### config.mk
export PLATFORM = ihp-sg13g2
export DESIGN_NAME = ctrl_pipe_regs
export DESIGN_NICKNAME = d
export VERILOG_FILES = /design/src/rtl/ctrl_pipe_regs.sv
export SDC_FILE = /design/constraint.sdc
export NUM_CORES = 1
export LEC_CHECK = 0
export BUFFER_PORTS_ARGS = -buffer_cell sg13g2_buf_2
export CORE_MARGIN = 25
export CORE_UTILIZATION = 48
export CTS_BUF_LIST = sg13g2_buf_16
export DETAILED_ROUTE_END_ITERATION = 8
export PLACE_DENSITY = 0.86
export SLEW_MARGIN = 40
export SYNTH_ARGS = -nofsm -noshare
export SYNTH_HDL_FRONTEND = slang
export SYNTH_SLANG_ARGS = --single-unit
### constraint.sdc
create_clock -name clk -period 1.3 [get_ports clk]
set_input_delay 0.065 -clock clk [delete_from_list [all_inputs] [get_ports clk]]
set_output_delay 0.065 -clock clk [all_outputs]
set_load 0.005 [all_outputs]
### src/rtl/ctrl_pipe_regs.sv
`default_nettype none
// ============================================================================
// Module   : ctrl_pipe_regs
// Brief    : ID/EX, EX/MEM and MEM/WB control pipeline registers with
//            load-use stall detection and branch/jump flush of the control
//            path. Optional performance counters are enabled by defining
//            CTRL_PIPE_PERF_EN (adds stall_cnt / flush_cnt outputs).
// Revision : 1.0 - initial release
// ============================================================================
module ctrl_pipe_regs #(
  parameter int RA_W  = 5,
  parameter int CNT_W = 16
) (
  input  logic            clk,
  input  logic            rst,
  input  logic            id_valid,
  input  logic [7:0]      id_ctrl,
  input  logic            id_branch,
  input  logic            id_jump,
  input  logic [RA_W-1:0] id_rs,
  input  logic [RA_W-1:0] id_rt,
  input  logic [RA_W-1:0] id_rd,
  input  logic            ex_redirect,
  output logic            pc_write,
  output logic            ifid_write,
  output logic            ifid_flush,
  output logic            ex_reg_dst,
  output logic [1:0]      ex_alu_op,
  output logic            ex_alu_src,
  output logic            ex_branch,
  output logic            ex_jump,
  output logic [RA_W-1:0] ex_wr_reg,
  output logic            mem_mem_read,
  output logic            mem_mem_write,
  output logic            mem_reg_write,
  output logic            mem_mem_to_reg,
  output logic [RA_W-1:0] mem_wr_reg,
  output logic            wb_reg_write,
  output logic            wb_mem_to_reg,
  output logic [RA_W-1:0] wb_wr_reg
`ifdef CTRL_PIPE_PERF_EN
  ,
  output logic [CNT_W-1:0] stall_cnt,
  output logic [CNT_W-1:0] flush_cnt
`endif
);

  // Elaboration-time sanity check on the counter width.
  if (CNT_W < 1) begin : g_cnt_w_check
    $error("ctrl_pipe_regs: CNT_W must be at least 1");
  end

  // ID/EX stage state
  logic            idex_reg_dst_q,  idex_reg_dst_d;
  logic [1:0]      idex_alu_op_q,   idex_alu_op_d;
  logic            idex_alu_src_q,  idex_alu_src_d;
  logic            idex_mem_read_q, idex_mem_read_d;
  logic            idex_mem_wr_q,   idex_mem_wr_d;
  logic            idex_reg_wr_q,   idex_reg_wr_d;
  logic            idex_m2r_q,      idex_m2r_d;
  logic            idex_branch_q,   idex_branch_d;
  logic            idex_jump_q,     idex_jump_d;
  logic [RA_W-1:0] idex_rt_q,       idex_rt_d;
  logic [RA_W-1:0] idex_rd_q,       idex_rd_d;

  // EX/MEM stage state
  logic            exmem_mem_read_q, exmem_mem_wr_q, exmem_reg_wr_q, exmem_m2r_q;
  logic [RA_W-1:0] exmem_wr_reg_q;

  // MEM/WB stage state
  logic            memwb_reg_wr_q, memwb_m2r_q;
  logic [RA_W-1:0] memwb_wr_reg_q;

  logic w_load_use;
  logic w_idex_bubble;
  logic w_ex_wr_nz;

  // Hazard detection and ID/EX next-state selection (redirect > load-use > normal).
  always_comb begin
    w_load_use = idex_mem_read_q & id_valid & ~id_jump & (idex_rt_q != '0)
               & ((idex_rt_q == id_rs) | (idex_rt_q == id_rt));
    w_idex_bubble = ex_redirect | w_load_use | ~id_valid;

    pc_write   = ex_redirect | ~w_load_use;
    ifid_write = ex_redirect | ~w_load_use;
    ifid_flush = ex_redirect;

    // Bubble first; fields only overwritten for a real, unstalled instruction.
    // RegDst and MemtoReg are meaningless without RegWrite, so they are
    // AND-gated with it; this also keeps undriven decode bits out of EX.
    idex_reg_dst_d  = 1'b0;
    idex_alu_op_d   = 2'b00;
    idex_alu_src_d  = 1'b0;
    idex_mem_read_d = 1'b0;
    idex_mem_wr_d   = 1'b0;
    idex_reg_wr_d   = 1'b0;
    idex_m2r_d      = 1'b0;
    idex_branch_d   = 1'b0;
    idex_jump_d     = 1'b0;
    idex_rt_d       = '0;
    idex_rd_d       = '0;
    if (!w_idex_bubble) begin
      idex_reg_dst_d  = id_ctrl[7] & id_ctrl[1];
      idex_alu_op_d   = id_ctrl[6:5];
      idex_alu_src_d  = id_ctrl[4];
      idex_mem_read_d = id_ctrl[3];
      idex_mem_wr_d   = id_ctrl[2];
      idex_reg_wr_d   = id_ctrl[1];
      idex_m2r_d      = id_ctrl[0] & id_ctrl[1];
      idex_branch_d   = id_branch;
      idex_jump_d     = id_jump;
      idex_rt_d       = id_rt;
      // rd is only meaningful when RegDst selects it.
      idex_rd_d       = (id_ctrl[7] & id_ctrl[1]) ? id_rd : '0;
    end
  end

  // Write-register select in EX and $0 detection for write suppression.
  always_comb begin
    ex_wr_reg  = idex_reg_dst_q ? idex_rd_q : idex_rt_q;
    w_ex_wr_nz = (ex_wr_reg != '0);
  end

  // All three stage registers; EX/MEM and MEM/WB advance every cycle.
  always_ff @(posedge clk or posedge rst) begin
    if (rst) begin
      idex_reg_dst_q   <= 1'b0;
      idex_alu_op_q    <= 2'b00;
      idex_alu_src_q   <= 1'b0;
      idex_mem_read_q  <= 1'b0;
      idex_mem_wr_q    <= 1'b0;
      idex_reg_wr_q    <= 1'b0;
      idex_m2r_q       <= 1'b0;
      idex_branch_q    <= 1'b0;
      idex_jump_q      <= 1'b0;
      idex_rt_q        <= '0;
      idex_rd_q        <= '0;
      exmem_mem_read_q <= 1'b0;
      exmem_mem_wr_q   <= 1'b0;
      exmem_reg_wr_q   <= 1'b0;
      exmem_m2r_q      <= 1'b0;
      exmem_wr_reg_q   <= '0;
      memwb_reg_wr_q   <= 1'b0;
      memwb_m2r_q      <= 1'b0;
      memwb_wr_reg_q   <= '0;
    end else begin
      idex_reg_dst_q   <= idex_reg_dst_d;
      idex_alu_op_q    <= idex_alu_op_d;
      idex_alu_src_q   <= idex_alu_src_d;
      idex_mem_read_q  <= idex_mem_read_d;
      idex_mem_wr_q    <= idex_mem_wr_d;
      idex_reg_wr_q    <= idex_reg_wr_d;
      idex_m2r_q       <= idex_m2r_d;
      idex_branch_q    <= idex_branch_d;
      idex_jump_q      <= idex_jump_d;
      idex_rt_q        <= idex_rt_d;
      idex_rd_q        <= idex_rd_d;
      exmem_mem_read_q <= idex_mem_read_q;
      exmem_mem_wr_q   <= idex_mem_wr_q;
      exmem_reg_wr_q   <= idex_reg_wr_q & w_ex_wr_nz;
      exmem_m2r_q      <= idex_m2r_q & w_ex_wr_nz;
      exmem_wr_reg_q   <= ex_wr_reg;
      memwb_reg_wr_q   <= exmem_reg_wr_q;
      memwb_m2r_q      <= exmem_m2r_q;
      memwb_wr_reg_q   <= exmem_wr_reg_q;
    end
  end

  assign ex_reg_dst     = idex_reg_dst_q;
  assign ex_alu_op      = idex_alu_op_q;
  assign ex_alu_src     = idex_alu_src_q;
  assign ex_branch      = idex_branch_q;
  assign ex_jump        = idex_jump_q;
  assign mem_mem_read   = exmem_mem_read_q;
  assign mem_mem_write  = exmem_mem_wr_q;
  assign mem_reg_write  = exmem_reg_wr_q;
  assign mem_mem_to_reg = exmem_m2r_q;
  assign mem_wr_reg     = exmem_wr_reg_q;
  assign wb_reg_write   = memwb_reg_wr_q;
  assign wb_mem_to_reg  = memwb_m2r_q;
  assign wb_wr_reg      = memwb_wr_reg_q;

`ifdef CTRL_PIPE_PERF_EN
  logic [CNT_W-1:0] stall_cnt_q, flush_cnt_q;
  logic             w_stall_win;

  assign w_stall_win = w_load_use & ~ex_redirect;

  // Saturating event counters: stalls that won priority, and redirect cycles.
  always_ff @(posedge clk or posedge rst) begin
    if (rst) begin
      stall_cnt_q <= '0;
      flush_cnt_q <= '0;
    end else begin
      if (w_stall_win && (stall_cnt_q != '1)) stall_cnt_q <= stall_cnt_q + 1'b1;
      if (ex_redirect && (flush_cnt_q != '1)) flush_cnt_q <= flush_cnt_q + 1'b1;
    end
  end

  assign stall_cnt = stall_cnt_q;
  assign flush_cnt = flush_cnt_q;
`endif

endmodule
`default_nettype wire

==> run summary, run 1 <==
Worst path arrival time - 1.19 ns
Kind of critical path - reg -> reg
P per Cell Area - 877 nW/um2
Hold Buf Count CTS - 0
Post-Synthesis Cells - 111
H-tree depth - 3
Final WS setup - 0.153 ns
Fillcell total - 216
Synthesized area per cell - 23.0 um2
CTS Buf Count - 9
Reg power frac - 0.508
Placed cell count - 173
Area delta synth->final - 36.9%
Post-synth top area cell - dfrbpq_1
First-pass GRT wire length - 7600 um
Pint - 2.62 mW
Die width - 123 um
Core Area - 4900 um2
Final nets - 214
Tot GR Track Use - 0.0487
Die outline area - 15100 um2
Pins over their fanout limit - 0
Largest cells by area after synthesis - dfrbpq_1 (69%), xor2_1 (5.7%), inv_1 (4.3%), nor2_2 (4.3%), mux2_1 (3.6%)
Final setup TNS - 0 ns
Clock Skews - 0.00134 ns
Startpoint types - register
Outcome - complete, no violations
Max clock buf depth - 2
Critical path buffers and inverters - 1
Switching Power - 0.439 mW
Post-route ant nets - 0
Post-Layout Cell Count - 187
I/O Pins - 59
WL per Instance - 27.4 um
# setup viols final - 0
Multi-input logic area - 595 um2
Via-per-instance ratio - 5.16
Worst hold margin - 0.0589 ns
Seq/Total Area, Yosys - 0.691
Post-synth cell types - 20
Routability Congestion - 0.520
Crit Path Max Fanout - 7
RSZ-0062 raised after global routing - no
Row count - 18
Number of remaining DRC errors - 0
Worst-Skew Late Latency - 0.16 ns
Vias in the first global route - 1020
1st-iter DRT viols - 96
Slowest-stage cell, CP - dfrbpq_1
Max incr delay on CP - 0.21 ns
MaxCap Viol Count - 0
Syn nets - 140
Via count - 965
Crit. End Element - register
Final Hold Vio Count - 0
Drt pass-1 iters - 4
Largest net degree at the start of global routing - 9
Fraction of layout cells with a size suffix above 1 - 0.433
Worst path required time - 1.34 ns
CTS Root Cell - buf_16
Clock Sinks - 36
Final core utilization - 0.713
FF/Latch Area - 1760 um2
Number of diodes - 0
Placement Setup Slack - 0.117 ns
HP Class - in -> reg
CTS tree - built
Pleak - 119 nW
Relative max-transition margin - 0.916
Clk pin slew, worst setup/hold paths - 0.02 ns
Synthesized flop and latch total - 36
Initial core utilization - 0.521
Comb pwr share - 0.044
DRT Wirelength - 5130 um
GRT overflow - 0
Family with the most delay on the worst path - compound AO/OA/AOI/OAI gates
Final period util - 0.882
# Taps - 0
Peak supply drop - 5390 uV
Mapped cell area - 2550 um2
Yosys top cell area share - 0.691
Synth Warn # - 1
Clock network power share - 0.448
Period minus WS final - 1.15 ns
Initial antenna violation count - 0
Switching share of total power - 0.143
Hpwl dp - 4220 um
Die H - 123 um
FMAX - 872 MHz
Port-buffer cells - 58
Worst-Margin Slew - 0.210 ns
Fin. max-slew vios - 0
CP Cell Sequence - xor2_1, nor3_2, a22oi_1, o21ai_1, buf_2, nor2_2
-- worst paths after layout --
kind                                    startpoint                       to  slack, ns  depth (start not counted)
setup / recovery            idex_rt_q[2]$_DFF_PP0_  idex_mem_wr_q$_DFF_PP0_       0.15                          6
hold / removal                          id_ctrl[4]     ex_alu_src$_DFF_PP0_       0.06                          3
setup reg to reg            idex_rt_q[2]$_DFF_PP0_  idex_mem_wr_q$_DFF_PP0_       0.15                          6
hold reg to reg            idex_mem_wr_q$_DFF_PP0_  mem_mem_write$_DFF_PP0_       0.19                          0
max in group asynchronous                      rst   idex_rd_q[0]$_DFF_PP0_       0.67                          4
min in group asynchronous                      rst   wb_wr_reg[1]$_DFF_PP0_       0.22                          2
-- synthesized netlist by cell type (all sizes together) --
cell type,instances
dfrbpq,36
inv,20
nor2,15
xor2,10
nor3,8
mux2,5
buf,4
and2,3
nand2b,2
nor4,2
a22oi,1
nand2,1
nand4,1
nor2b,1
o21ai,1
or3,1
-- layer usage --
layer   global-route usage  wire length (um)  vias to the layer above
Metal4                   0               113                        0
Metal1                   -                 -                      521
Metal2               0.128              2780                      428
Metal5                   0                 0                        -
Metal3              0.0730              2240                       16
-- power by group through the flow --
stage          clock [mW]  sequential [mW]  combinational [mW]
4_1_cts              1.39             1.56               0.138
3_3_place_gp            0             1.57               0.131
6_report             1.37             1.56               0.136
5_1_grt              1.44             1.56               0.151
3_5_place_dp            0             1.57               0.137
2_1_floorplan           0             1.57              0.0691
-- cells in the final DEF, fill, tap and decap left out --
cell and n:
inv_1 24, mux2_1 5, nor3_2 2, nor3_1 6, nor2_2 10, a22oi_1 1, nand2b_1 2, o21ai_1 1
xor2_1 10, buf_2 60, dfrbpq_1 36, buf_16 9, nand4_1 1, nor4_1 2, nor2b_1 1, or3_1 1
nand2_1 1, buf_1 7, nor2_1 5, and2_1 3
-- worst register-to-register path, stage delays in order (launching register included) --
cell and delay [ns]:
dfrbpq_1 0.21, xor2_1 0.14, nor3_2 0.12, a22oi_1 0.10, o21ai_1 0.21, buf_2 0.20
nor2_2 0.05
-- final cells by class --
class,count,area share
clock buffer,9,0.117
clock inverter,4,0.00623
inverter,20,0.0312
multi-input combinational,51,0.170
sequential,36,0.505
timing repair buffer,67,0.170
-- kinds of logic after synthesis --
logic type / count (synthesis) / synth area share
xor gates and xnor gates: 10 / 0.0569
and+or+nand+nor: 34 / 0.133
DFF: 36 / 0.691
buffers and inverters: 24 / 0.0754
AOI/OAI and AO/OA: 2 / 0.00781
muxes: 5 / 0.0356
-- per-stage QoR --
| step | instance area [um2] | total power, mW |
|---|---|---|
| after floorplan | 2550 | 1.63 |
| after global placement | 3060 | 1.70 |
| after detailed placement | 3060 | 1.70 |
| after CTS | 3490 | 3.08 |
| after global routing | 3490 | 3.15 |
| final | 3490 | 3.06 |
-- timing repair --
| action | in CTS | in global routing |
|---|---|---|
| setup endpoints to repair | 0 | 15 |
| endpoints found under the hold margin | 0 | 0 |
| setup buffers | 0 | 1 |
| gates resized for setup | 0 | 0 |
Note: power is estimated with default switching activity, not from simulation.
==> run 2: changes to the inputs <==
--- a/config.mk
+++ b/config.mk
@@ -5,12 +5,13 @@
 export SDC_FILE = /design/constraint.sdc
 export NUM_CORES = 1
 export LEC_CHECK = 0
+export ABC_AREA = 1
 export BUFFER_PORTS_ARGS = -buffer_cell sg13g2_buf_2
 export CORE_MARGIN = 25
 export CORE_UTILIZATION = 48
 export CTS_BUF_LIST = sg13g2_buf_16
 export DETAILED_ROUTE_END_ITERATION = 8
-export PLACE_DENSITY = 0.86
+export PLACE_DENSITY = 0.82
 export SLEW_MARGIN = 40
 export SYNTH_ARGS = -nofsm -noshare
 export SYNTH_HDL_FRONTEND = slang
==> constraint.sdc (replaced) <==
create_clock -name clk -period 1.3 [get_ports clk]
set_input_delay 0.195 -clock clk [delete_from_list [all_inputs] [get_ports clk]]
set_output_delay 0.195 -clock clk [all_outputs]
set_load 0.005 [all_outputs]
==> run summary, run 2 <==
Max clock buf depth - 2 (unchanged)
Commonest cells post-synth - dfrbpq_1 (36), nor2b_1 (13), inv_1 (9)
Fraction of layout cells with a size suffix above 1 - 0.481 (+0.0479)
Drt pass-1 iters - 4 (unchanged)
# Taps - 0 (unchanged)
Worst path required time - 1.11 ns (-0.23 ns)
Initial core utilization - 0.517 (-0.00407)
Via count - 925 (-4.1%)
Kind of critical path - reg -> out
Number of remaining DRC errors - 0 (unchanged)
Tot GR Track Use - 0.0495 (+0.000756)
Crit. End Element - output pin
Routability Congestion - 0.515 (-0.88%)
Worst hold margin - 0.188 ns (+0.129 ns)
# setup viols final - 0 (unchanged)
P per Cell Area - 871 nW/um2 (-0.68%)
Clock Sinks - 36 (unchanged)
Fin. max-slew vios - 0 (unchanged)
Largest net degree at the start of global routing - 9 (unchanged)
Synthesized flop and latch total - 36 (unchanged)
Worst path arrival time - 1.00 ns (-0.19 ns)
Pins over their fanout limit - 0 (unchanged)
Mapped cell area - 2530 um2 (-0.78%)
CTS Root Cell - buf_16
Synthesized area per cell - 23.4 um2 (+2.0%)
Peak supply drop - 5880 uV (+9.1%)
DRT Wirelength - 5200 um (+1.3%)
Port-buffer cells - 58 (unchanged)
Pleak - 115 nW (-3.1%)
Final nets - 212 (-0.93%)
Crit Path Max Fanout - 4 (-3)
Vias in the first global route - 986 (-3.3%)
Period minus WS final - 1.20 ns (+0.0518 ns)
Hpwl dp - 4260 um (+1.1%)
Startpoint types - register
Row count - 18 (unchanged)
MaxCap Viol Count - 0 (unchanged)
Syn nets - 137 (-2.1%)
Seq/Total Area, Yosys - 0.697 (+0.00544)
HP Class - in -> reg
Die outline area - 15000 um2 (-0.46%)
GRT overflow - 0 (unchanged)
Final period util - 0.922 (+0.0398)
Top FF cell, synth - dfrbpq_1
Post-synth top area cell - dfrbpq_1
First-pass GRT wire length - 7680 um (+1.0%)
Number of diodes - 0 (unchanged)
Largest cells by area after synthesis - dfrbpq_1 (70%), nor2b_1 (4.7%), xnor2_1 (4.0%), nor3_2 (3.2%), mux2_1 (2.9%)
Post-synth cell types - 22 (+10%)
Initial antenna violation count - 0 (unchanged)
RSZ-0062 raised after global routing - no
Final Hold Vio Count - 0 (unchanged)
Commonest cells after routing, fill and taps aside - buf_2 (61), dfrbpq_1 (32), inv_1 (13), nor2b_1 (13), buf_16 (9)
Post-Synthesis Cells - 108 (-2.7%)
Die width - 123 um (-0.23%)
Die H - 123 um (-0.23%)
Relative max-transition margin - 0.916 (about the same)
WL per Instance - 28.1 um (+2.4%)
CTS Buf Count - 9 (unchanged)
Clock Skews - 0.00453 ns (+0.00320 ns)
Area delta synth->final - 39.4%
Commonest non-fill, non-tap cell in the layout - buf_2
Synth Warn # - 1 (unchanged)
Post-route ant nets - 0 (unchanged)
Tot Pwr - 3.07 mW (+0.30%)
Most common cell in the netlist - dfrbpq_1
I/O Pins - 59 (unchanged)
Outcome - complete, no violations
Fillcell total - 222 (+2.8%)
Hold Buf Count CTS - 0 (unchanged)
Core Area - 4900 um2 (unchanged)
FMAX - 834 MHz (-4.3%)
Worst-Skew Late Latency - 0.16 ns (about the same)
1st-iter DRT viols - 35 (-64%)
Via-per-instance ratio - 5.00 (-3.1%)
H-tree depth - 3 (unchanged)
Worst-Margin Slew - 0.211 ns (+0.00113 ns)
CTS tree - built
Yosys top cell area share - 0.697 (+0.00544)
Final setup TNS - 0 ns (unchanged)
Clk pin slew, worst setup/hold paths - 0.02 ns (about the same)
-- run 2: cell types whose count changed after synthesis, moves of 3 or more --
cell     delta
xnor2_1     +7
nor3_1      -5
nand2_1     +4
nor2b_1    +12
nand2_2     +3
and2_1      -3
nor3_2      +3
inv_1      -11
nor2_2      -8
xor2_1      -7
-- run 2: path summary, 6_finish.rpt --
| path | start | to | slack (ns) | cells after the start |
|---|---|---|---|---|
| hold / removal | id_ctrl[6] | ex_alu_op[1]$_DFF_PP0_ | 0.19 | 2 |
| max in group asynchronous | rst | mem_mem_to_reg$_DFF_PP0_ | 0.55 | 4 |
| setup / recovery | idex_rt_q[3]$_DFF_PP0_ | ifid_write | 0.10 | 8 |
| hold reg to reg | idex_mem_wr_q$_DFF_PP0_ | mem_mem_write$_DFF_PP0_ | 0.20 | 0 |
| min in group asynchronous | rst | idex_rt_q[4]$_DFF_PP0_ | 0.41 | 2 |
| setup reg to reg | idex_rt_q[3]$_DFF_PP0_ | idex_mem_wr_q$_DFF_PP0_ | 0.22 | 9 |
-- run 2: cell type report --
| class | count | area (um2) | area share |
|---|---|---|---|
| flip-flops and latches | 36 | 1770 | 0.502 |
| multi-input cells | 58 | 659 | 0.187 |
| repair buffers | 68 | 611 | 0.173 |
| clock buffers | 9 | 408 | 0.116 |
| inverters | 10 | 56.2 | 0.0159 |
| clock inverters | 4 | 21.8 | 0.00617 |
-- run 2: routing by layer --
layer   vias to the layer above  track usage  wire, um
Metal5                        -            0         0
Metal4                        0            0         5
Metal3                        2       0.0698      2000
Metal2                      406        0.136      3190
Metal1                      517            -         -
-- run 2: metrics by stage --
| stage | setup slack, ns | std cells | area [um2] | utilization |
|---|---|---|---|---|
| 6_report | 0.102 | 185 | 3530 | 0.720 |
| 2_1_floorplan | 0.272 | 108 | 2530 | - |
| 3_3_place_gp | 0.119 | 169 | 3060 | 0.625 |
| 4_1_cts | 0.0244 | 182 | 3490 | 0.713 |
| 3_5_place_dp | 0.0343 | 169 | 3060 | 0.625 |
| 5_1_grt | 0.00980 | 185 | 3530 | 0.720 |
-- run 2: worst max-delay path, cell delays in order (launching register included) --
cell and delay (ns):
dfrbpq_2 0.21, xnor2_1 0.11, nand2_1 0.06, nor2_1 0.07, nand2_1 0.05, nand2_1 0.06
nand2_2 0.07, or2_1 0.12, buf_2 0.09
-- run 2: kinds of logic (layout without fill, tap and decap cells) --
group | count (synthesis) | count (layout) | share of synthesized area
AO/OA/AOI/OAI | 1 | 1 | 0.00573
XOR/XNOR | 10 | 10 | 0.0573
buffers and inverters | 14 | 91 | 0.0430
flip-flops | 36 | 36 | 0.697
multiplexers | 4 | 4 | 0.0287
AND/OR/NAND/NOR | 43 | 43 | 0.168
-- run 2: where the power goes --
group | switching, mW | internal, mW
registers | 0.0122 | 1.55
clock network | 0.361 | 1.01
logic | 0.0648 | 0.0745
-- run 2: repair_timing --
action	4_1_cts	5_1_grt
setup buffers	0	3
endpoints found under the setup margin	0	10
gates resized for setup	0	4
